Note: the PDK is modified. The flow below ran on ASAP7 with modified .lib files, in which the cells' delays, pin capacitances and power were randomly rescaled. The results are therefore not those of the original ASAP7. The other PDK files (.lef, .gds, wire RC) are unchanged.

--- config.mk ---
export PLATFORM = asap7
export DESIGN_NAME = falling_char_engine
export DESIGN_NICKNAME = d
export VERILOG_FILES = /design/src/rtl/falling_char_pkg.sv /design/src/rtl/lane_popcount.sv /design/src/rtl/falling_char_engine.sv
export SDC_FILE = /design/constraint.sdc
export NUM_CORES = 2
export LEC_CHECK = 0
export BUFFER_PORTS_ARGS = -buffer_cell BUFx2_ASAP7_75t_R
export CAP_MARGIN = 40
export CORE_ASPECT_RATIO = 0.5
export CORE_MARGIN = 3
export CORE_UTILIZATION = 50
export CORNER = WC
export CTS_CLUSTER_SIZE = 25
export DETAILED_ROUTE_END_ITERATION = 8
export GPL_TIMING_DRIVEN = 0
export PLACE_DENSITY = 0.79
export SETUP_SLACK_MARGIN = 2.0
export SLEW_MARGIN = 5
export SYNTH_ARGS = -nofsm -noshare
export SYNTH_HDL_FRONTEND = slang
export SYNTH_SLANG_ARGS = --single-unit
export WC_NLDM_LIB_FILES = /design/modified/asap7sc7p5t_AO_RVT_SS_nldm_211120.lib /design/modified/asap7sc7p5t_INVBUF_RVT_SS_nldm_220122.lib /design/modified/asap7sc7p5t_OA_RVT_SS_nldm_211120.lib /design/modified/asap7sc7p5t_SIMPLE_RVT_SS_nldm_211120.lib /design/modified/asap7sc7p5t_SEQ_RVT_SS_nldm_220123.lib
--- constraint.sdc ---
# times in ps, capacitances in fF
create_clock -name clk -period 7900 [get_ports clk]
set_clock_uncertainty 15 [all_clocks]
set_input_delay 1580 -clock clk [delete_from_list [all_inputs] [get_ports clk]]
set_output_delay 1580 -clock clk [all_outputs]
set_load 1 [all_outputs]
--- src/rtl/falling_char_pkg.sv ---
// Shared types for the falling-character lane engine: lane record,
// matcher state encoding and the bottom line that turns a lane into a miss.
package falling_char_pkg;

  localparam int PKG_Y_W      = 10;
  localparam int PKG_VEL_W    = 2;
  localparam int PKG_SCREEN_H = 480;
  localparam int PKG_CHAR_H   = 16;

  // Largest top line at which a glyph is still fully on screen.
  localparam int MISS_LINE = PKG_SCREEN_H - PKG_CHAR_H;

  // One falling character. Field widths track the engine's Y_W / VEL_W defaults.
  typedef struct packed {
    logic                 active;
    logic [7:0]           glyph;
    logic [PKG_Y_W-1:0]   y;
    logic [PKG_VEL_W-1:0] vel;
  } lane_t;

  typedef enum logic [1:0] {
    ST_IDLE,
    ST_SCAN,
    ST_RESOLVE
  } match_state_t;

endpackage

--- src/rtl/lane_popcount.sv ---
// Counts how many lanes missed in the current frame.
module lane_popcount #(
  parameter int N  = 53,
  parameter int CW = 7
) (
  input  logic [N-1:0]  bits,
  output logic [CW-1:0] count
);

  // Plain adder chain; the miss vector is only needed once per frame.
  always_comb begin
    count = '0;
    for (int i = 0; i < N; i++) count = count + CW'(bits[i]);
  end

endmodule

--- src/rtl/falling_char_engine.sv ---
// Lane engine for the typing game: spawns, moves and matches falling glyphs,
// keeps hit/miss scores and exposes lane state to the renderer.
module falling_char_engine
  import falling_char_pkg::*;
#(
  parameter int N_LANE   = 53,
  parameter int LANE_W   = 6,
  parameter int Y_W      = PKG_Y_W,
  parameter int SCREEN_H = PKG_SCREEN_H,
  parameter int CHAR_H   = PKG_CHAR_H,
  parameter int VEL_W    = PKG_VEL_W,
  parameter int CNT_W    = 14,
  parameter int MAX_MISS = 10
) (
  input  logic              clk,
  input  logic              reset,
  input  logic              frame_tick,
  input  logic              run,
  input  logic              spawn_valid,
  output logic              spawn_ready,
  input  logic [LANE_W-1:0] spawn_lane,
  input  logic [7:0]        spawn_char,
  input  logic [VEL_W-1:0]  spawn_vel,
  input  logic              key_valid,
  output logic              key_ready,
  input  logic [7:0]        key_char,
  output logic              key_done,
  output logic              key_hit,
  output logic [LANE_W-1:0] key_lane,
  input  logic [LANE_W-1:0] rd_lane,
  output logic              rd_active,
  output logic [7:0]        rd_char,
  output logic [Y_W-1:0]    rd_y,
  output logic [CNT_W-1:0]  hit_count,
  output logic [CNT_W-1:0]  miss_count,
  output logic              game_over
);

  localparam logic [Y_W:0]    MISS_Y   = (Y_W+1)'(SCREEN_H - CHAR_H);
  localparam logic [LANE_W:0] LANE_END = (LANE_W+1)'(N_LANE);

  lane_t              lanes [N_LANE];
  match_state_t       state;
  logic [7:0]         key_lat;
  logic [LANE_W-1:0]  idx;
  logic [LANE_W-1:0]  best;
  logic [Y_W-1:0]     best_y;
  logic               best_valid;

  logic               move;
  logic               spawn_fire;
  logic               res_hit;
  logic               hit_clr;
  logic [Y_W:0]       y_next [N_LANE];
  logic [N_LANE-1:0]  miss_vec;
  logic [LANE_W:0]    miss_pop;
  logic               cand;

  function automatic logic [CNT_W-1:0] sat_add(input logic [CNT_W-1:0] a,
                                               input logic [LANE_W:0]  b);
    logic [CNT_W:0] s;
    s = {1'b0, a} + {{(CNT_W-LANE_W){1'b0}}, b};
    return s[CNT_W] ? '1 : s[CNT_W-1:0];
  endfunction

  assign move        = frame_tick & run & ~game_over;
  assign spawn_ready = ({1'b0, spawn_lane} < LANE_END) && !lanes[spawn_lane].active && !game_over;
  assign spawn_fire  = spawn_valid & spawn_ready;
  assign key_ready   = (state == ST_IDLE) & ~game_over;

  // The chosen lane may have been missed or cleared while the scan ran.
  assign res_hit = best_valid && lanes[best].active && (lanes[best].glyph == key_lat) && !game_over;
  assign hit_clr = (state == ST_RESOLVE) & res_hit;
  assign cand    = lanes[idx].active && (lanes[idx].glyph == key_lat);

  // Renderer read port, zero latency; out-of-range lanes read as empty.
  always_comb begin
    rd_active = 1'b0;
    rd_char   = '0;
    rd_y      = '0;
    if ({1'b0, rd_lane} < LANE_END) begin
      rd_active = lanes[rd_lane].active;
      rd_char   = lanes[rd_lane].glyph;
      rd_y      = lanes[rd_lane].y;
    end
  end

  // Next position and miss flag per lane; a same-cycle hit clear suppresses the miss.
  always_comb begin
    for (int i = 0; i < N_LANE; i++) begin
      y_next[i]   = {1'b0, lanes[i].y} + (Y_W+1)'(lanes[i].vel) + (Y_W+1)'(1);
      miss_vec[i] = move && lanes[i].active && (y_next[i] > MISS_Y)
                    && !(hit_clr && (best == LANE_W'(i)));
    end
  end

  lane_popcount #(.N(N_LANE), .CW(LANE_W+1)) u_popcount (
    .bits  (miss_vec),
    .count (miss_pop)
  );

  // Lane array: hit clear has priority, then spawn, then per-frame motion.
  always_ff @(posedge clk or negedge reset) begin
    if (!reset) begin
      for (int i = 0; i < N_LANE; i++) lanes[i] <= '0;
    end else begin
      for (int i = 0; i < N_LANE; i++) begin
        if (hit_clr && (best == LANE_W'(i))) begin
          lanes[i].active <= 1'b0;
        end else if (spawn_fire && (spawn_lane == LANE_W'(i))) begin
          lanes[i] <= '{active: 1'b1, glyph: spawn_char, y: '0, vel: spawn_vel};
        end else if (move && lanes[i].active) begin
          if (miss_vec[i]) lanes[i].active <= 1'b0;
          else             lanes[i].y      <= y_next[i][Y_W-1:0];
        end
      end
    end
  end

  // Miss scoring and the sticky game-over flag, which lags the count by a cycle.
  always_ff @(posedge clk or negedge reset) begin
    if (!reset) begin
      miss_count <= '0;
      game_over  <= 1'b0;
    end else begin
      miss_count <= sat_add(miss_count, miss_pop);
      if (miss_count >= CNT_W'(MAX_MISS)) game_over <= 1'b1;
    end
  end

  // Keystroke matcher: scan every lane for the lowest copy, then re-validate and clear it.
  always_ff @(posedge clk or negedge reset) begin
    if (!reset) begin
      state      <= ST_IDLE;
      key_lat    <= '0;
      idx        <= '0;
      best       <= '0;
      best_y     <= '0;
      best_valid <= 1'b0;
      key_done   <= 1'b0;
      key_hit    <= 1'b0;
      key_lane   <= '0;
      hit_count  <= '0;
    end else begin
      key_done <= 1'b0;
      case (state)
        ST_IDLE: begin
          if (key_valid && key_ready) begin
            key_lat    <= key_char;
            best_valid <= 1'b0;
            idx        <= '0;
            state      <= ST_SCAN;
          end
        end
        ST_SCAN: begin
          if (cand && (!best_valid || (lanes[idx].y > best_y))) begin
            best       <= idx;
            best_y     <= lanes[idx].y;
            best_valid <= 1'b1;
          end
          if (idx == LANE_W'(N_LANE - 1)) state <= ST_RESOLVE;
          else                            idx   <= idx + 1'b1;
        end
        ST_RESOLVE: begin
          key_done <= 1'b1;
          key_hit  <= res_hit;
          if (res_hit) begin
            key_lane  <= best;
            hit_count <= sat_add(hit_count, (LANE_W+1)'(1));
          end
          state <= ST_IDLE;
        end
        default: state <= ST_IDLE;
      endcase
    end
  end

endmodule

--- asap7_excerpts/config.mk ---
# Some lines of asap7/config.mk
# A value set with ?= is a default, which the design's own settings replace.
export DONT_USE_CELLS          = *x1p*_ASAP7* *xp*_ASAP7*
export DONT_USE_CELLS          += SDF* ICG*
export IO_PLACER_H             ?= M4
export IO_PLACER_V             ?= M5
export MIN_ROUTING_LAYER       ?= M2
export MIN_CLK_ROUTING_LAYER   ?= M4
export MAX_ROUTING_LAYER       ?= M7
--- asap7_excerpts/tech.lef ---
# Some lines of asap7/lef/asap7_tech_1x_201209.lef
LAYER M1
  TYPE ROUTING ;
  DIRECTION VERTICAL ;
  PITCH 0.036 ;
  WIDTH 0.018 ;
END M1
LAYER M2
  TYPE ROUTING ;
  DIRECTION HORIZONTAL ;
  WIDTH 0.018 ;
  PITCH 0.045 0.036 ;
END M2
LAYER M3
  TYPE ROUTING ;
  DIRECTION VERTICAL ;
  PITCH 0.036 ;
  WIDTH 0.018 ;
END M3
LAYER M4
  TYPE ROUTING ;
  DIRECTION HORIZONTAL ;
  PITCH 0.048 ;
  WIDTH 0.024 ;
END M4
LAYER M5
  TYPE ROUTING ;
  DIRECTION VERTICAL ;
  PITCH 0.048 ;
  WIDTH 0.024 ;
END M5
LAYER M6
  TYPE ROUTING ;
  DIRECTION HORIZONTAL ;
  PITCH 0.064 ;
  WIDTH 0.032 ;
END M6
LAYER M7
  TYPE ROUTING ;
  DIRECTION VERTICAL ;
  PITCH 0.064 ;
  WIDTH 0.032 ;
  TYPE ROUTING ;
  DIRECTION VERTICAL ;
END M7
# Some lines of asap7/lef/asap7sc7p5t_28_R_1x_220121a.lef
SITE asap7sc7p5t
  CLASS CORE ;
  SIZE 0.054 BY 0.270 ;
END asap7sc7p5t
--- asap7_excerpts/setRC.tcl ---
# Some lines of asap7/setRC.tcl
# kohm/um and fF/um, for estimates until the routed wires are extracted.
set_layer_rc -layer M2 -resistance 4.62311E-02 -capacitance 1.84542E-01
set_layer_rc -layer M3 -resistance 3.63251E-02 -capacitance 1.53955E-01
set_layer_rc -layer M4 -resistance 2.03083E-02 -capacitance 1.89434E-01
set_layer_rc -layer M5 -resistance 1.93005E-02 -capacitance 1.71593E-01
set_layer_rc -layer M6 -resistance 1.18619E-02 -capacitance 1.76146E-01
set_layer_rc -layer M7 -resistance 1.25311E-02 -capacitance 1.47030E-01
set_wire_rc -signal -resistance 3.23151E-02 -capacitance 1.73323E-01
set_wire_rc -clock -resistance 5.13971E-02 -capacitance 1.44549E-01
--- asap7_excerpts/modified/cells.lib ---
/* modified .lib (not the original values) */
/* An excerpt, not the whole library; the values are the modified ones that the flow read. Cells:
   for some kinds of gate, the type with the most instances after synthesis. Some cells of the worst
   setup path after layout are included. Delay tables are given for some arcs of that path, cut to
   the rows and columns near its slews and loads. Where several tables fit an arc's edges, the
   slowest sets its delay; tables that set no delay on this path are left out. Further tables are
   examples, with their first few index points only. Units and nominal conditions, the same in each
   file, are given once. Everything else is left out. */
/* /design/modified/asap7sc7p5t_AO_RVT_SS_nldm_211120.lib (modified) */
library (asap7sc7p5t_AO_RVT_SS_nldm_211120) {
  delay_model : table_lookup;
  capacitive_load_unit (1,ff);
  leakage_power_unit : "1pW";
  time_unit : "1ps";
  voltage_unit : "1V";
  nom_voltage : 0.63;
  lu_table_template (delay_template_7x7_x1) {
    variable_1 : input_net_transition;
    variable_2 : total_output_net_capacitance;
  }
  power_lut_template (power_template_7x7_x1) {
    variable_1 : input_transition_time;
    variable_2 : total_output_net_capacitance;
  }
  cell (AO21x1_ASAP7_75t_R) {
    area : 0.08748;
    leakage_power () {
      value : 845.652;
    }
    pin (Y) {
      direction : output;
      function : "(A1 * A2) + (B)";
      max_capacitance : 46.08;
      internal_power () {
        related_pin : "B";
        when : "(!A1 * !A2)";
        rise_power (power_template_7x7_x1) {
          index_1 ("5, 10, 20");
          index_2 ("0.72, 1.44");
          values ( \
            "0.118897, 0.122797", \
            "0.115453, 0.119504", \
            "0.109121, 0.112705" \
          );
        }
      }
    }
    pin (A1) {
      direction : input;
      capacitance : 0.44762;
      rise_capacitance : 0.44762;
      fall_capacitance : 0.441142;
    }
    pin (A2) {
      direction : input;
      capacitance : 0.459579;
      rise_capacitance : 0.459372;
      fall_capacitance : 0.459579;
    }
    pin (B) {
      direction : input;
      capacitance : 0.460353;
      rise_capacitance : 0.457047;
      fall_capacitance : 0.460353;
    }
  }
  cell (AO22x2_ASAP7_75t_R) {
    area : 0.1458;
    pin (Y) {
      direction : output;
      function : "(A1 * A2) + (B1 * B2)";
      max_capacitance : 92.16;
      timing () {
        related_pin : "B1";
        timing_sense : positive_unate;
        timing_type : combinational;
        when : "(!A1 * A2 * B2)";
        cell_fall (delay_template_7x7_x1) {
          index_1 ("40, 80, 160");
          index_2 ("2.88, 5.76");
          values ( \
            "83.8756, 97.2449", \
            "101.243, 114.768", \
            "125.278, 139.397" \
          );
        }
      }
    }
    pin (A1) {
      direction : input;
      capacitance : 0.409626;
      rise_capacitance : 0.409626;
      fall_capacitance : 0.4083;
    }
    pin (A2) {
      direction : input;
      capacitance : 0.449606;
      rise_capacitance : 0.446476;
      fall_capacitance : 0.449606;
    }
    pin (B1) {
      direction : input;
      capacitance : 0.438756;
      rise_capacitance : 0.438756;
      fall_capacitance : 0.433257;
    }
    pin (B2) {
      direction : input;
      capacitance : 0.472855;
      rise_capacitance : 0.472855;
      fall_capacitance : 0.472612;
    }
  }
}
/* /design/modified/asap7sc7p5t_INVBUF_RVT_SS_nldm_220122.lib (modified) */
library (asap7sc7p5t_INVBUF_RVT_SS_nldm_211120) {
  lu_table_template (delay_template_7x7_x1) {
    variable_1 : input_net_transition;
    variable_2 : total_output_net_capacitance;
  }
  cell (BUFx2_ASAP7_75t_R) {
    area : 0.0729;
    leakage_power () {
      value : 1112.68;
    }
    pin (Y) {
      direction : output;
      function : "A";
      max_capacitance : 92.16;
      timing () {
        related_pin : "A";
        timing_sense : positive_unate;
        timing_type : combinational;
        cell_rise (delay_template_7x7_x1) {
          index_1 ("20, 40, 80, 160, 320");
          index_2 ("1.44, 2.88, 5.76, 11.52, 23.04");
          values ( \
            "31.9898, 37.6323, 47.9787, 67.9771, 107.568", \
            "39.2711, 44.9356, 55.2916, 75.2002, 114.801", \
            "50.176, 56.0001, 66.4917, 86.5407, 126.012", \
            "65.196, 71.3763, 81.9478, 102.118, 141.58", \
            "85.4285, 92.4155, 103.62, 123.523, 163.02" \
          );
        }
      }
    }
    pin (A) {
      direction : input;
      capacitance : 0.521695;
      rise_capacitance : 0.521695;
      fall_capacitance : 0.521566;
    }
  }
  cell (INVx1_ASAP7_75t_R) {
    area : 0.04374;
    leakage_power () {
      value : 579.87;
    }
    pin (Y) {
      direction : output;
      function : "!A";
      max_capacitance : 46.08;
      timing () {
        related_pin : "A";
        timing_sense : negative_unate;
        timing_type : combinational;
        cell_rise (delay_template_7x7_x1) {
          index_1 ("80, 160, 320");
          index_2 ("1.44, 2.88");
          values ( \
            "53.6422, 74.3868", \
            "71.3129, 100.299", \
            "94.1731, 133.514" \
          );
        }
      }
    }
    pin (A) {
      direction : input;
      capacitance : 0.659793;
      rise_capacitance : 0.659793;
      fall_capacitance : 0.659048;
    }
  }
}
/* /design/modified/asap7sc7p5t_OA_RVT_SS_nldm_211120.lib (modified) */
library (asap7sc7p5t_OA_RVT_SS_nldm_211120) {
  lu_table_template (delay_template_7x7_x1) {
    variable_1 : input_net_transition;
    variable_2 : total_output_net_capacitance;
  }
  power_lut_template (power_template_7x7_x1) {
    variable_1 : input_transition_time;
    variable_2 : total_output_net_capacitance;
  }
  cell (OA211x2_ASAP7_75t_R) {
    area : 0.11664;
    leakage_power () {
      value : 1661.09;
    }
    pin (Y) {
      direction : output;
      function : "(A1 * B * C) + (A2 * B * C)";
      max_capacitance : 92.16;
      timing () {
        related_pin : "C";
        timing_sense : positive_unate;
        timing_type : combinational;
        when : "(A1 * A2 * B)";
        cell_fall (delay_template_7x7_x1) {
          index_1 ("5, 10, 20, 40");
          index_2 ("2.88, 5.76");
          values ( \
            "93.0492, 107.936", \
            "95.3881, 110.267", \
            "100.487, 115.293", \
            "111.642, 126.517" \
          );
        }
      }
      internal_power () {
        related_pin : "C";
        when : "(!A1 * A2 * B)";
        rise_power (power_template_7x7_x1) {
          index_1 ("5, 10");
          index_2 ("1.44, 2.88, 5.76");
          values ( \
            "0.168719, 0.17314, 0.179427", \
            "0.167925, 0.17236, 0.178705" \
          );
        }
      }
    }
    pin (A1) {
      direction : input;
      capacitance : 0.488719;
      rise_capacitance : 0.486058;
      fall_capacitance : 0.488719;
    }
    pin (A2) {
      direction : input;
      capacitance : 0.519915;
      rise_capacitance : 0.519915;
      fall_capacitance : 0.519429;
    }
    pin (B) {
      direction : input;
      capacitance : 0.394137;
      rise_capacitance : 0.394137;
      fall_capacitance : 0.38873;
    }
    pin (C) {
      direction : input;
      capacitance : 0.405168;
      rise_capacitance : 0.405168;
      fall_capacitance : 0.397731;
    }
  }
}
/* /design/modified/asap7sc7p5t_SIMPLE_RVT_SS_nldm_211120.lib (modified) */
library (asap7sc7p5t_SIMPLE_RVT_SS_nldm_211120) {
  lu_table_template (delay_template_7x7_x1) {
    variable_1 : input_net_transition;
    variable_2 : total_output_net_capacitance;
  }
  cell (AND2x2_ASAP7_75t_R) {
    area : 0.08748;
    leakage_power () {
      value : 993.722;
    }
    pin (Y) {
      direction : output;
      function : "(A * B)";
      max_capacitance : 92.16;
      timing () {
        related_pin : "B";
        timing_sense : positive_unate;
        timing_type : combinational;
        cell_fall (delay_template_7x7_x1) {
          index_1 ("10, 20, 40, 80");
          index_2 ("1.44, 2.88");
          values ( \
            "38.2694, 44.2425", \
            "42.8099, 48.7799", \
            "51.9554, 57.8161", \
            "66.105, 72.5039" \
          );
        }
      }
    }
    pin (A) {
      direction : input;
      capacitance : 0.492246;
      rise_capacitance : 0.492246;
      fall_capacitance : 0.480869;
    }
    pin (B) {
      direction : input;
      capacitance : 0.539427;
      rise_capacitance : 0.538877;
      fall_capacitance : 0.539427;
    }
  }
  cell (FAx1_ASAP7_75t_R) {
    area : 0.20412;
    leakage_power () {
      value : 1178.37;
    }
    pin (CON) {
      direction : output;
      function : "(!A * !B) + (!A * !CI) + (!B * !CI)";
      max_capacitance : 46.08;
    }
    pin (SN) {
      direction : output;
      function : "(A * B * !CI) + (A * !B * CI) + (!A * B * CI) + (!A * !B * !CI)";
      max_capacitance : 46.08;
      timing () {
        related_pin : "CON";
        timing_sense : negative_unate;
        timing_type : combinational_rise;
        when : "(!A * !B * CI)";
        cell_rise (delay_template_7x7_x1) {
          index_1 ("40, 80, 160");
          index_2 ("1.44, 2.88");
          values ( \
            "42.309, 58.82", \
            "55.4475, 75.2167", \
            "72.48, 99.4266" \
          );
        }
      }
    }
    pin (A) {
      direction : input;
      capacitance : 2.00089;
      rise_capacitance : 2.00089;
      fall_capacitance : 1.99696;
    }
    pin (B) {
      direction : input;
      capacitance : 2.18933;
      rise_capacitance : 2.18811;
      fall_capacitance : 2.18933;
    }
    pin (CI) {
      direction : input;
      capacitance : 1.66136;
      rise_capacitance : 1.65588;
      fall_capacitance : 1.66136;
    }
  }
  cell (NAND2x1_ASAP7_75t_R) {
    area : 0.08748;
    leakage_power () {
      value : 509.95;
    }
    pin (Y) {
      direction : output;
      function : "(!A) + (!B)";
      max_capacitance : 46.08;
    }
    pin (A) {
      direction : input;
      capacitance : 0.961895;
      rise_capacitance : 0.961895;
      fall_capacitance : 0.928117;
    }
    pin (B) {
      direction : input;
      capacitance : 0.961422;
      rise_capacitance : 0.961326;
      fall_capacitance : 0.961422;
    }
  }
  cell (NAND3x1_ASAP7_75t_R) {
    area : 0.16038;
    pin (Y) {
      direction : output;
      function : "(!A) + (!B) + (!C)";
      max_capacitance : 46.08;
      timing () {
        related_pin : "C";
        timing_sense : negative_unate;
        timing_type : combinational;
        cell_rise (delay_template_7x7_x1) {
          index_1 ("5, 10, 20");
          index_2 ("5.76, 11.52, 23.04");
          values ( \
            "55.8862, 94.4655, 171.316", \
            "57.8101, 96.3966, 173.196", \
            "61.3445, 99.9061, 176.69" \
          );
        }
      }
    }
    pin (A) {
      direction : input;
      capacitance : 1.25351;
      rise_capacitance : 1.25237;
      fall_capacitance : 1.25351;
    }
    pin (B) {
      direction : input;
      capacitance : 1.21795;
      rise_capacitance : 1.21795;
      fall_capacitance : 1.17235;
    }
    pin (C) {
      direction : input;
      capacitance : 1.16405;
      rise_capacitance : 1.16405;
      fall_capacitance : 1.10951;
    }
  }
  cell (NOR2x1_ASAP7_75t_R) {
    area : 0.08748;
    leakage_power () {
      value : 825.043;
    }
    pin (Y) {
      direction : output;
      function : "(!A * !B)";
      max_capacitance : 46.08;
      timing () {
        related_pin : "A";
        timing_sense : negative_unate;
        timing_type : combinational;
        cell_rise (delay_template_7x7_x1) {
          index_1 ("5, 10");
          index_2 ("0.72, 1.44, 2.88");
          values ( \
            "12.4108, 16.5494, 24.7362", \
            "13.8634, 18.0326, 26.2531" \
          );
        }
      }
    }
    pin (A) {
      direction : input;
      capacitance : 0.996617;
      rise_capacitance : 0.967878;
      fall_capacitance : 0.996617;
    }
    pin (B) {
      direction : input;
      capacitance : 1.01299;
      rise_capacitance : 1.01299;
      fall_capacitance : 1.01117;
    }
  }
  cell (OR2x2_ASAP7_75t_R) {
    area : 0.08748;
    pin (Y) {
      direction : output;
      function : "(A) + (B)";
      max_capacitance : 92.16;
      timing () {
        related_pin : "B";
        timing_sense : positive_unate;
        timing_type : combinational;
        cell_rise (delay_template_7x7_x1) {
          index_1 ("10, 20, 40, 80");
          index_2 ("1.44, 2.88, 5.76");
          values ( \
            "40.9607, 48.9024, 63.5911", \
            "46.3415, 54.3494, 68.9417", \
            "56.7593, 64.7376, 79.2864", \
            "72.5542, 80.8732, 95.5605" \
          );
        }
      }
    }
    pin (A) {
      direction : input;
      capacitance : 0.425731;
      rise_capacitance : 0.418179;
      fall_capacitance : 0.425731;
    }
    pin (B) {
      direction : input;
      capacitance : 0.438139;
      rise_capacitance : 0.438139;
      fall_capacitance : 0.437233;
    }
  }
  cell (OR3x1_ASAP7_75t_R) {
    area : 0.08748;
    leakage_power () {
      value : 516.748;
    }
    pin (Y) {
      direction : output;
      function : "(A) + (B) + (C)";
      max_capacitance : 46.08;
    }
    pin (A) {
      direction : input;
      capacitance : 0.494261;
      rise_capacitance : 0.494261;
      fall_capacitance : 0.493595;
    }
    pin (B) {
      direction : input;
      capacitance : 0.459813;
      rise_capacitance : 0.453878;
      fall_capacitance : 0.459813;
    }
    pin (C) {
      direction : input;
      capacitance : 0.460282;
      rise_capacitance : 0.452241;
      fall_capacitance : 0.460282;
    }
  }
  cell (TIEHIx1_ASAP7_75t_R) {
    area : 0.04374;
    leakage_power () {
      value : 0.473978;
    }
    pin (H) {
      direction : output;
      function : "1";
    }
  }
  cell (XOR2x2_ASAP7_75t_R) {
    area : 0.16038;
    leakage_power () {
      value : 2238.24;
    }
    pin (Y) {
      direction : output;
      function : "(A * !B) + (!A * B)";
      max_capacitance : 92.16;
      timing () {
        related_pin : "A";
        timing_sense : positive_unate;
        timing_type : combinational;
        when : "!B";
        cell_rise (delay_template_7x7_x1) {
          index_1 ("5, 10, 20");
          index_2 ("1.44, 2.88");
          values ( \
            "32.0726, 38.0008", \
            "33.4868, 39.4023", \
            "35.923, 41.8383" \
          );
        }
      }
    }
    pin (A) {
      direction : input;
      capacitance : 0.821837;
      rise_capacitance : 0.760002;
      fall_capacitance : 0.821837;
    }
    pin (B) {
      direction : input;
      capacitance : 0.874121;
      rise_capacitance : 0.874121;
      fall_capacitance : 0.866357;
    }
  }
}
/* /design/modified/asap7sc7p5t_SEQ_RVT_SS_nldm_220123.lib (modified) */
library (asap7sc7p5t_SEQ_RVT_SS_nldm_220123) {
  lu_table_template (delay_template_7x7) {
    variable_1 : input_net_transition;
    variable_2 : total_output_net_capacitance;
  }
  power_lut_template (passive_power_template_7x1) {
    variable_1 : input_transition_time;
  }
  cell (DFFASRHQNx1_ASAP7_75t_R) {
    area : 0.37908;
    leakage_power () {
      value : 3243.56;
    }
    pin (QN) {
      direction : output;
      function : "IQN";
      max_capacitance : 46.08;
      timing () {
        related_pin : "CLK";
        timing_sense : non_unate;
        timing_type : rising_edge;
        cell_rise (delay_template_7x7) {
          index_1 ("5, 10, 20");
          index_2 ("0.72, 1.44");
          values ( \
            "76.1652, 84.3773", \
            "78.0256, 86.2526", \
            "81.7811, 90.0159" \
          );
        }
      }
    }
    pin (CLK) {
      direction : input;
      capacitance : 0.390584;
      rise_capacitance : 0.390584;
      fall_capacitance : 0.390056;
      internal_power () {
        when : "(!D * !RESETN * !SETN * !QN)";
        rise_power (passive_power_template_7x1) {
          index_1 ("5, 10, 20");
          values ( \
            "0.303543, 0.301295, 0.297735" \
          );
        }
      }
    }
    pin (D) {
      direction : input;
      capacitance : 0.47503;
      rise_capacitance : 0.47503;
      fall_capacitance : 0.469524;
    }
    pin (RESETN) {
      direction : input;
      capacitance : 0.633622;
      rise_capacitance : 0.633622;
      fall_capacitance : 0.630959;
    }
    pin (SETN) {
      direction : input;
      capacitance : 0.923769;
      rise_capacitance : 0.923769;
      fall_capacitance : 0.92331;
    }
    ff (IQN,IQNN) {
      clear : "!SETN";
      clocked_on : "CLK";
      next_state : "!D";
      preset : "!RESETN";
    }
  }
}
Results with the modified .lib:
Word-level counts from Yosys, hierarchy flattened:

Index checks and enable logic that the tools add are counted.

* add/sub/neg operators: 161
* $lt $le $gt $ge: 61
* equality and inequality tests: 166
* mux-type cells: 398
* bitwise gates (word level): 63
* reductions and logical operators: 658

Operators by type and width (number)
* $mux W10: 160
* $add A10 B2 Y11: 53
* $add A11 B1 Y11 const B: 53
* $gt A11 B9 Y1 const B: 53
* $bmux W21 S6: 4
* $add A7 B1 Y7: 51
* $reduce_bool A3 Y1: 106
* $logic_and A1 B1 Y1: 273
* $eq A6 B6 Y1 const B: 43
* $reduce_and A2 Y1: 110
* $mux W1: 216
* $eq A6 B5 Y1 const B: 32
* $mux W21: 8
* $reduce_and A3 Y1: 55
* $ne A2 B2 Y1 const B: 55
* $reduce_bool A2 Y1: 54
* $eq A6 B4 Y1 const B: 16
* $logic_not A1 Y1: 56
* $not A1 Y1: 54
* $eq A6 B3 Y1 const B: 8
* $ge A7 B7 Y1 const B: 4
* $mux W14: 2
* $not A6 Y7: 4
* $eq A6 B2 Y1 const B: 4
* other kinds (22): 33

* flip-flop bits (word level): 1183
* word-level logic and storage cells: 1731

Depth between registers and ports, before layout:

* depth after elaboration: 65
* gate-level depth with buffers: 45
* gate-level depth less buffers: 40

Hierarchy:

From an unflattened synthesis, not the netlist that was laid out.

* cell total of the unflattened synthesis: 11177
* area total of the unflattened synthesis: 1381.382 sq um

Modules (own cells, without submodules)
* falling_char_engine: times used 1, cells an instance 11004, area each 1364.236 sq um, sequential area each 448.452 sq um
* lane_popcount: times used 1, cells an instance 173, area each 17.146 sq um, sequential area each 0.000 sq um

Worst setup path before layout:

OpenSTA, ideal clock, no wires.

* kind: input -> register
* start point: input port run
* end point: register miss_count[7]
* arrival time: 4227.1 ps
* data required time: 7871.1 ps
* path slack: 3644.0 ps
* cell stages on the path: 32
* cell sequence: NAND3x1 -> BUFx2 -> BUFx2 -> BUFx2 -> BUFx2 -> BUFx2 -> AO21x1 -> OR2x2 -> BUFx2 -> FAx1 -> FAx1 -> FAx1 -> INVx1 -> FAx1 -> INVx1 -> FAx1 -> INVx1 -> FAx1 -> FAx1 -> OR2x2 -> AO21x1 -> INVx1 -> FAx1 -> FAx1 -> FAx1 -> OR3x1 -> AND2x2 -> OA211x2 -> OR3x1 -> AO22x2 -> OR3x1 -> AO21x2

* longest elaborated chain between the ends: 59
* elaborated cells on any way between the ends: 215
* classes of those cells: add/sub (53); mux (1); bitwise (2); reduce/logical (159)

Ends and longest elaborated chain
* start, declared: RTL line falling_char_engine.sv:18 `input logic run,`
* $and A1 B1 Y1 * (2 in a row): RTL line falling_char_engine.sv:66 `assign move = frame_tick & run & ~game_over;`
* $logic_and A1 B1 Y1 (2 in a row): RTL line falling_char_engine.sv:92 `miss_vec[i] = move && lanes[i].active && (y_next[i] > MISS_Y)`
* $logic_and A1 B1 Y1: RTL line falling_char_engine.sv:93 `&& !(hit_clr && (best == LANE_W'(i)));`
* $add A1 B1 Y2: RTL line lane_popcount.sv:13 `for (int i = 0; i < N; i++) count = count + CW'(bits[i]);`
* $add A7 B1 Y7 (50 in a row): RTL line lane_popcount.sv:13
* $add A7 B1 Y7 *: RTL line lane_popcount.sv:13
* $add A14 B7 Y15 *: RTL line falling_char_engine.sv:62 `s = {1'b0, a} + {{(CNT_W-LANE_W){1'b0}}, b};`
* $mux W14 *: RTL line falling_char_engine.sv:63 `return s[CNT_W] ? '1 : s[CNT_W-1:0];`
* end signal, assigned: RTL line falling_char_engine.sv:126 `miss_count <= sat_add(miss_count, miss_pop);`
* end, declared: RTL line falling_char_engine.sv:35 `output logic [CNT_W-1:0] miss_count,`

Mark *: on every way between the ends. The rest lies on a longest branch, timed or not.
A chain may end at the register's enable or synchronous reset.

Worst setup path after layout:

Same ends and word-level chain as after synthesis.

The excerpt's cells in the synthesized netlist:

Cells by type
* AO21x1: number 1309, total area 114.511 sq um
* DFFASRHQNx1: number 1183, total area 448.452 sq um
* NAND2x1: number 1118, total area 97.803 sq um
* OA211x2: number 1014, total area 118.273 sq um
* INVx1: number 946, total area 41.378 sq um
* BUFx2: number 877, total area 63.933 sq um
* OR3x1: number 654, total area 57.212 sq um
* AND2x2: number 603, total area 52.750 sq um
* NOR2x1: number 458, total area 40.066 sq um
* OR2x2: number 225, total area 19.683 sq um
* XOR2x2: number 149, total area 23.897 sq um
* FAx1: number 96, total area 19.596 sq um
* NAND3x1: number 8, total area 1.283 sq um
* AO22x2: number 1, total area 0.146 sq um
* TIEHIx1: number 1, total area 0.044 sq um
* types not in the excerpt (38): number 1917, total area 221.091 sq um
* all cells: number 10559, total area 1320.117 sq um

Cell delays on the worst setup path of the routed design:

With extracted wires. A load is pins plus wire; the timer also models wire resistance, so a delay can differ from the table's value at that load.

* kind: input -> register
* arrival at the input port: 1580.0 ps

Arc by arc
* BUFx2: pins A to Y, edges fall to fall, input wire delay 0.1 ps, input slew 0.2 ps, load capacitance 1.87 fF, arc delay 29.4 ps
* NAND3x1: pins C to Y, edges fall to rise, input wire delay 0.1 ps, input slew 18.4 ps, load capacitance 6.42 fF, arc delay 64.1 ps
* BUFx2: pins A to Y, edges rise to rise, input wire delay 2.9 ps, input slew 118.0 ps, load capacitance 14.55 fF, arc delay 100.5 ps
* BUFx2: pins A to Y, edges rise to rise, input wire delay 3.3 ps, input slew 126.5 ps, load capacitance 18.37 fF, arc delay 115.8 ps
* BUFx2: pins A to Y, edges rise to rise, input wire delay 3.7 ps, input slew 156.2 ps, load capacitance 12.10 fF, arc delay 102.0 ps
* BUFx2: pins A to Y, edges rise to rise, input wire delay 0.7 ps, input slew 104.9 ps, load capacitance 19.40 fF, arc delay 116.0 ps
* BUFx2: pins A to Y, edges rise to rise, input wire delay 2.4 ps, input slew 163.0 ps, load capacitance 12.57 fF, arc delay 104.0 ps
* AO21x1: pins B to Y, edges rise to rise, input wire delay 6.6 ps, input slew 110.8 ps, load capacitance 1.23 fF, arc delay 70.5 ps
* OR2x2: pins B to Y, edges rise to rise, input wire delay 0.1 ps, input slew 39.4 ps, load capacitance 2.07 fF, arc delay 59.7 ps
* BUFx2: pins A to Y, edges rise to rise, input wire delay 0.6 ps, input slew 33.1 ps, load capacitance 2.28 fF, arc delay 40.0 ps
* FAx1: pins B to CON, edges rise to fall, input wire delay 0.1 ps, input slew 24.6 ps, load capacitance 3.62 fF, arc delay 64.9 ps
* FAx1: pins CON to SN, edges fall to rise, input wire delay 0.0 ps, input slew 104.6 ps, load capacitance 1.97 fF, arc delay 68.7 ps
* [16 not listed]
* AO21x1: pins B to Y, edges fall to fall, input wire delay 0.0 ps, input slew 24.8 ps, load capacitance 4.62 fF, arc delay 86.7 ps
* INVx1: pins A to Y, edges fall to rise, input wire delay 0.8 ps, input slew 87.0 ps, load capacitance 1.72 fF, arc delay 59.3 ps
* FAx1: pins CI to SN, edges rise to fall, input wire delay 0.1 ps, input slew 72.1 ps, load capacitance 2.61 fF, arc delay 158.3 ps
* FAx1: pins B to CON, edges fall to rise, input wire delay 0.4 ps, input slew 152.0 ps, load capacitance 3.46 fF, arc delay 132.3 ps
* FAx1: pins CI to CON, edges rise to fall, input wire delay 0.3 ps, input slew 177.2 ps, load capacitance 2.12 fF, arc delay 94.4 ps
* OR3x1: pins B to Y, edges fall to fall, input wire delay 0.2 ps, input slew 109.5 ps, load capacitance 0.56 fF, arc delay 90.2 ps
* AND2x2: pins B to Y, edges fall to fall, input wire delay 0.0 ps, input slew 28.9 ps, load capacitance 0.52 fF, arc delay 43.1 ps
* OA211x2: pins C to Y, edges fall to fall, input wire delay 0.0 ps, input slew 14.4 ps, load capacitance 2.98 fF, arc delay 98.0 ps
* OR3x1: pins C to Y, edges fall to fall, input wire delay 0.4 ps, input slew 48.8 ps, load capacitance 1.44 fF, arc delay 85.2 ps
* AO22x2: pins B1 to Y, edges fall to fall, input wire delay 0.1 ps, input slew 41.0 ps, load capacitance 3.61 fF, arc delay 87.6 ps
* OR3x1: pins C to Y, edges fall to fall, input wire delay 0.4 ps, input slew 45.1 ps, load capacitance 0.49 fF, arc delay 73.5 ps
* AO21x2: pins A2 to Y, edges fall to fall, input wire delay 0.0 ps, input slew 27.3 ps, load capacitance 0.53 fF, arc delay 58.9 ps

* arrival time: 4869.0 ps
* data required time: 8026.8 ps
* path slack: 3157.8 ps

Results with the modified .lib:
==> impl_metrics.py <==
metrics = {
    "cts": {
        "holdBufCountCts": 0,
        "clockRootBuffer": "BUFx16f_ASAP7_75t_R",
        "clk_pin_slew_worst_paths_ps": 28,
        "cells_resized_by_post_cts_repair": 0,
        "cts_setup_buffers": 0,
        "clockBufferDepth": 3,
        "numCtsBuffers": 59,
        "cts_tree": "done",
        "maximum_level_of_the_cts_h_tree": 2,
        "clk-insertion-delay-late_ps": 167,
        "tritoncts_num_sinks": 1183,
    },
    "placed_design": {
        "pre_cts_slack_ps": 3130,
        "numPlacedInstances": 12270,
        "port-buffer-count": 89,
        "place_area_um2": 1401,
        "dpl.hpwl_um": 52520,
        "gpl.final_weighted_congestion": 0.9186,
    },
    "min_path": {
        "hold_depth": 1,
        "hold_critical_path_endpoint": "lanes[74]",
        "hold_path_startpoint": "lanes[74]",
        "hold_class": "register to register",
    },
    "routing": {
        "routed-via-count": 137116,
        "dr_wl_m3_um": 23320,
        "vias_per_cell": 11.08,
        "topmost_layer_with_routed_signal_wires": "M7",
        "drtIter0Drc": 7367,
        "drt_drc_violations_left": 0,
        "route.m4.wl_um": 19080,
        "route.antenna.remaining_nets": 0,
        "dr.pass1.iters": 7,
        "postRouteWirelength_um": 69420,
        "routedWlPerCell_um": 5.610,
        "m2_length_um": 13300,
    },
    "critical_path": {
        "crit_path_start_kind": "input pin",
        "critical-path-top-cell-by-count": "FAx1_ASAP7_75t_R",
        "cpPeakStageDelay_ps": 253,
        "worst_ep_arrival_time_ps": 4869,
        "cell_type_of_the_slowest_stage_on_the_worst_timing_path": "FAx1_ASAP7_75t_R",
        "timing.setup.critical_path_class": "input pin to register",
        "r2r_slack_ps": 3688,
        "reg2reg_from": "best[3]",
        "regToRegEndpoint": "miss_count[7]",
        "critPathMaxFanout": 10,
        "reg2regPathDepth": 38,
        "setup_crit_end_kind": "register",
        "timing.critical_path.required_ps": 8027,
    },
    "timing": {
        "timing.slew.headroom": -0.1175,
        "tightestPinTransition_ps": 357.6,
        "timing.final.crit_period_ps": 4742,
        "final_hold_viol_count": 0,
        "timing.final.crit_share": 0.6003,
        "final_max_slew_viol_count": 60,
        "setup-violations-final": 0,
        "timing.final.ws_setup_ps": 3158,
        "setup_tns_ps": 0,
        "max_freq_mhz": 210.9,
        "worst_hold_slack_ps": 84.02,
        "unrepaired_setup_endpoints_after_global_routing": "no",
    },
    "floorplanning": {
        "die_x_um": 78.67,
        "rows": 133,
        "core_area_um2": 2608,
        "initial_utilization": 0.5062,
        "die_h_um": 42.33,
        "fp.dieArea_um2": 3330,
        "num_io_pins": 94,
    },
    "synth": {
        "ys_dominant_reg_cell": "DFFASRHQNx1_ASAP7_75t_R",
        "synth.top_cells.by_area": "DFFASRHQNx1_ASAP7_75t_R, OA211x2_ASAP7_75t_R, AO21x1_ASAP7_75t_R",
        "post_synth_inst_count": 10559,
        "postSynthRegisterBits": 1183,
        "synthDistinctLibCells": 53,
        "synth.cell_area_um2": 1320,
        "synthesized_area_per_cell_um2": 0.1250,
        "yosysSeqAreaShare": 0.3397,
        "yosys_warnings": 1,
        "library_cell_with_the_largest_summed_area_after_synthesis": "DFFASRHQNx1_ASAP7_75t_R",
        "yosys.area.top_type_share": 0.3397,
        "async_flop_share": 1.000,
    },
    "global_route": {
        "global_route_wire_length_before_repair_um": 86620,
        "vias_in_the_first_global_route": 104437,
        "largest_net_degree_at_the_start_of_global_routing": 72,
        "grt_util_all_layers": 0.2326,
        "global_route.overflow_total": 0,
    },
    "power": {
        "power.ir.vdd_worst_v": 0.0002588,
        "p_leak_nw": 10860,
        "powerDensity_nw_per_um2": 328.4,
        "totalPowerFinal_mw": 0.4705,
    },
    "job": {
        "max-cap-violations": 0,
    },
    "final_layout": {
        "finalNonFillerCells": 12375,
        "drive_gt1_frac": 0.3154,
        "fin_area_um2": 1433,
        "nets": 12066,
        "insertedDiodeCount": 0,
        "fill_cells": 13337,
        "final_core_utilization": 0.5494,
        "area.growth.synth_to_final_pct": 8.540,
    },
    "run_status": {
        "failed_checks": "max-slew violations",
        "outcome": "complete, but fails checks",
    },
}
-- flip-flops by register name (all words and copies together), names as in the netlist --
name and count:
key_done 1, state 2, best 6, hit_count 14, best_y 10, best_valid 1, lanes 1113, idx 6
game_over 1, key_hit 1, key_lat 8, key_lane 6, miss_count 14
-- kinds of logic after synthesis --
| family | after synthesis | synth area share |
|---|---|---|
| adders and majority gates | 125 | 0.01773 |
| and+or+nand+nor | 3482 | 0.2341 |
| xor gates and xnor gates | 197 | 0.02394 |
| other | 1 | 0.00003313 |
| AOI/OAI and AO/OA | 3704 | 0.3009 |
| DFF | 1183 | 0.3397 |
| buffers and inverters | 1867 | 0.08354 |
-- power by group --
| group | switching, mW | internal, mW |
|---|---|---|
| combinational | 0.102 | 0.0675 |
| clock | 0.0512 | 0.0878 |
| sequential | 0.00298 | 0.148 |
| total | 0.157 | 0.303 |
-- routing by layer --
layer  track usage  up-vias
M7        0.007759        -
M6         0.09234      319
M5          0.1395     3236
M4          0.2580     7904
M3          0.3401    21441
M2          0.3865    66321
M1               -    37895
-- cells in the mapped netlist (all sizes together) (9+ instances only) --
cell type	n
OAI22	52
INV	948
AND3	236
DFFASRHQN	1183
AOI21	70
OR5	12
AO32	45
AND2	604
XNOR2	48
AO221	154
NOR2	458
AOI221	9
MAJ	29
AOI211	12
OR4	77
OR2	225
OA33	14
OA211	1014
NAND2	1123
AO22	24
FA	96
XOR2	149
AND4	62
OA21	490
OAI21	462
AND5	16
BUF	919
OR3	654
AO33	23
AO21	1311
-- placed cells by master, fill, tap and decap left out, types with 96 or more instances in the layout --
master                   Yosys  routed
INVx1_ASAP7_75t_R          946     945
OR2x2_ASAP7_75t_R          225     225
OA21x2_ASAP7_75t_R         490     490
BUFx2_ASAP7_75t_R          877     971
TIEHIx1_ASAP7_75t_R          1    1183
XOR2x2_ASAP7_75t_R         149     149
NAND2x1_ASAP7_75t_R       1118    1118
OA211x2_ASAP7_75t_R       1014    1014
OR3x1_ASAP7_75t_R          654     654
OAI21x1_ASAP7_75t_R        462     462
AND2x2_ASAP7_75t_R         603     603
AO221x1_ASAP7_75t_R        154     154
NOR2x1_ASAP7_75t_R         458     458
DFFASRHQNx1_ASAP7_75t_R   1183    1183
AND3x1_ASAP7_75t_R         236     236
FAx1_ASAP7_75t_R            96      96
AO21x1_ASAP7_75t_R        1309    1309
-- how the worst max path moves through the flow --
stage	slack, ps	from	depth (start not counted)	endpoint
final	3158	run	34	miss_count[7]
after floorplan	3644	run	32	miss_count[7]
after global placement	2183	reset	1	lanes[1075]
after CTS	3288	run	34	miss_count[7]
after detailed placement	3130	run	34	miss_count[7]
after global routing	3169	run	34	miss_count[7]
-- final cells by class --
class / instances / area, um^2 / area share
plain buffers: 919 / 68.79 / 0.04801
multi-input cells: 7508 / 761.3 / 0.5313
flip-flops and latches: 1183 / 448.5 / 0.3130
clock inverters: 20 / 2.070 / 0.001445
inverters: 948 / 41.51 / 0.02897
tie cells: 1183 / 51.74 / 0.03611
well taps: 401 / 11.69 / 0.008161
repair buffers: 132 / 17.77 / 0.01240
clock buffers: 81 / 29.50 / 0.02058
-- critical path: cells and delay by family --
kind / cells / cell delay (ps)
buffers and inverters: 12 / 933
adder cells (fa/ha/maj): 10 / 1450
AO/OA/AOI/OAI: 5 / 402
AND/OR/NAND/NOR: 7 / 477
Note: power is estimated with default switching activity, not from simulation.
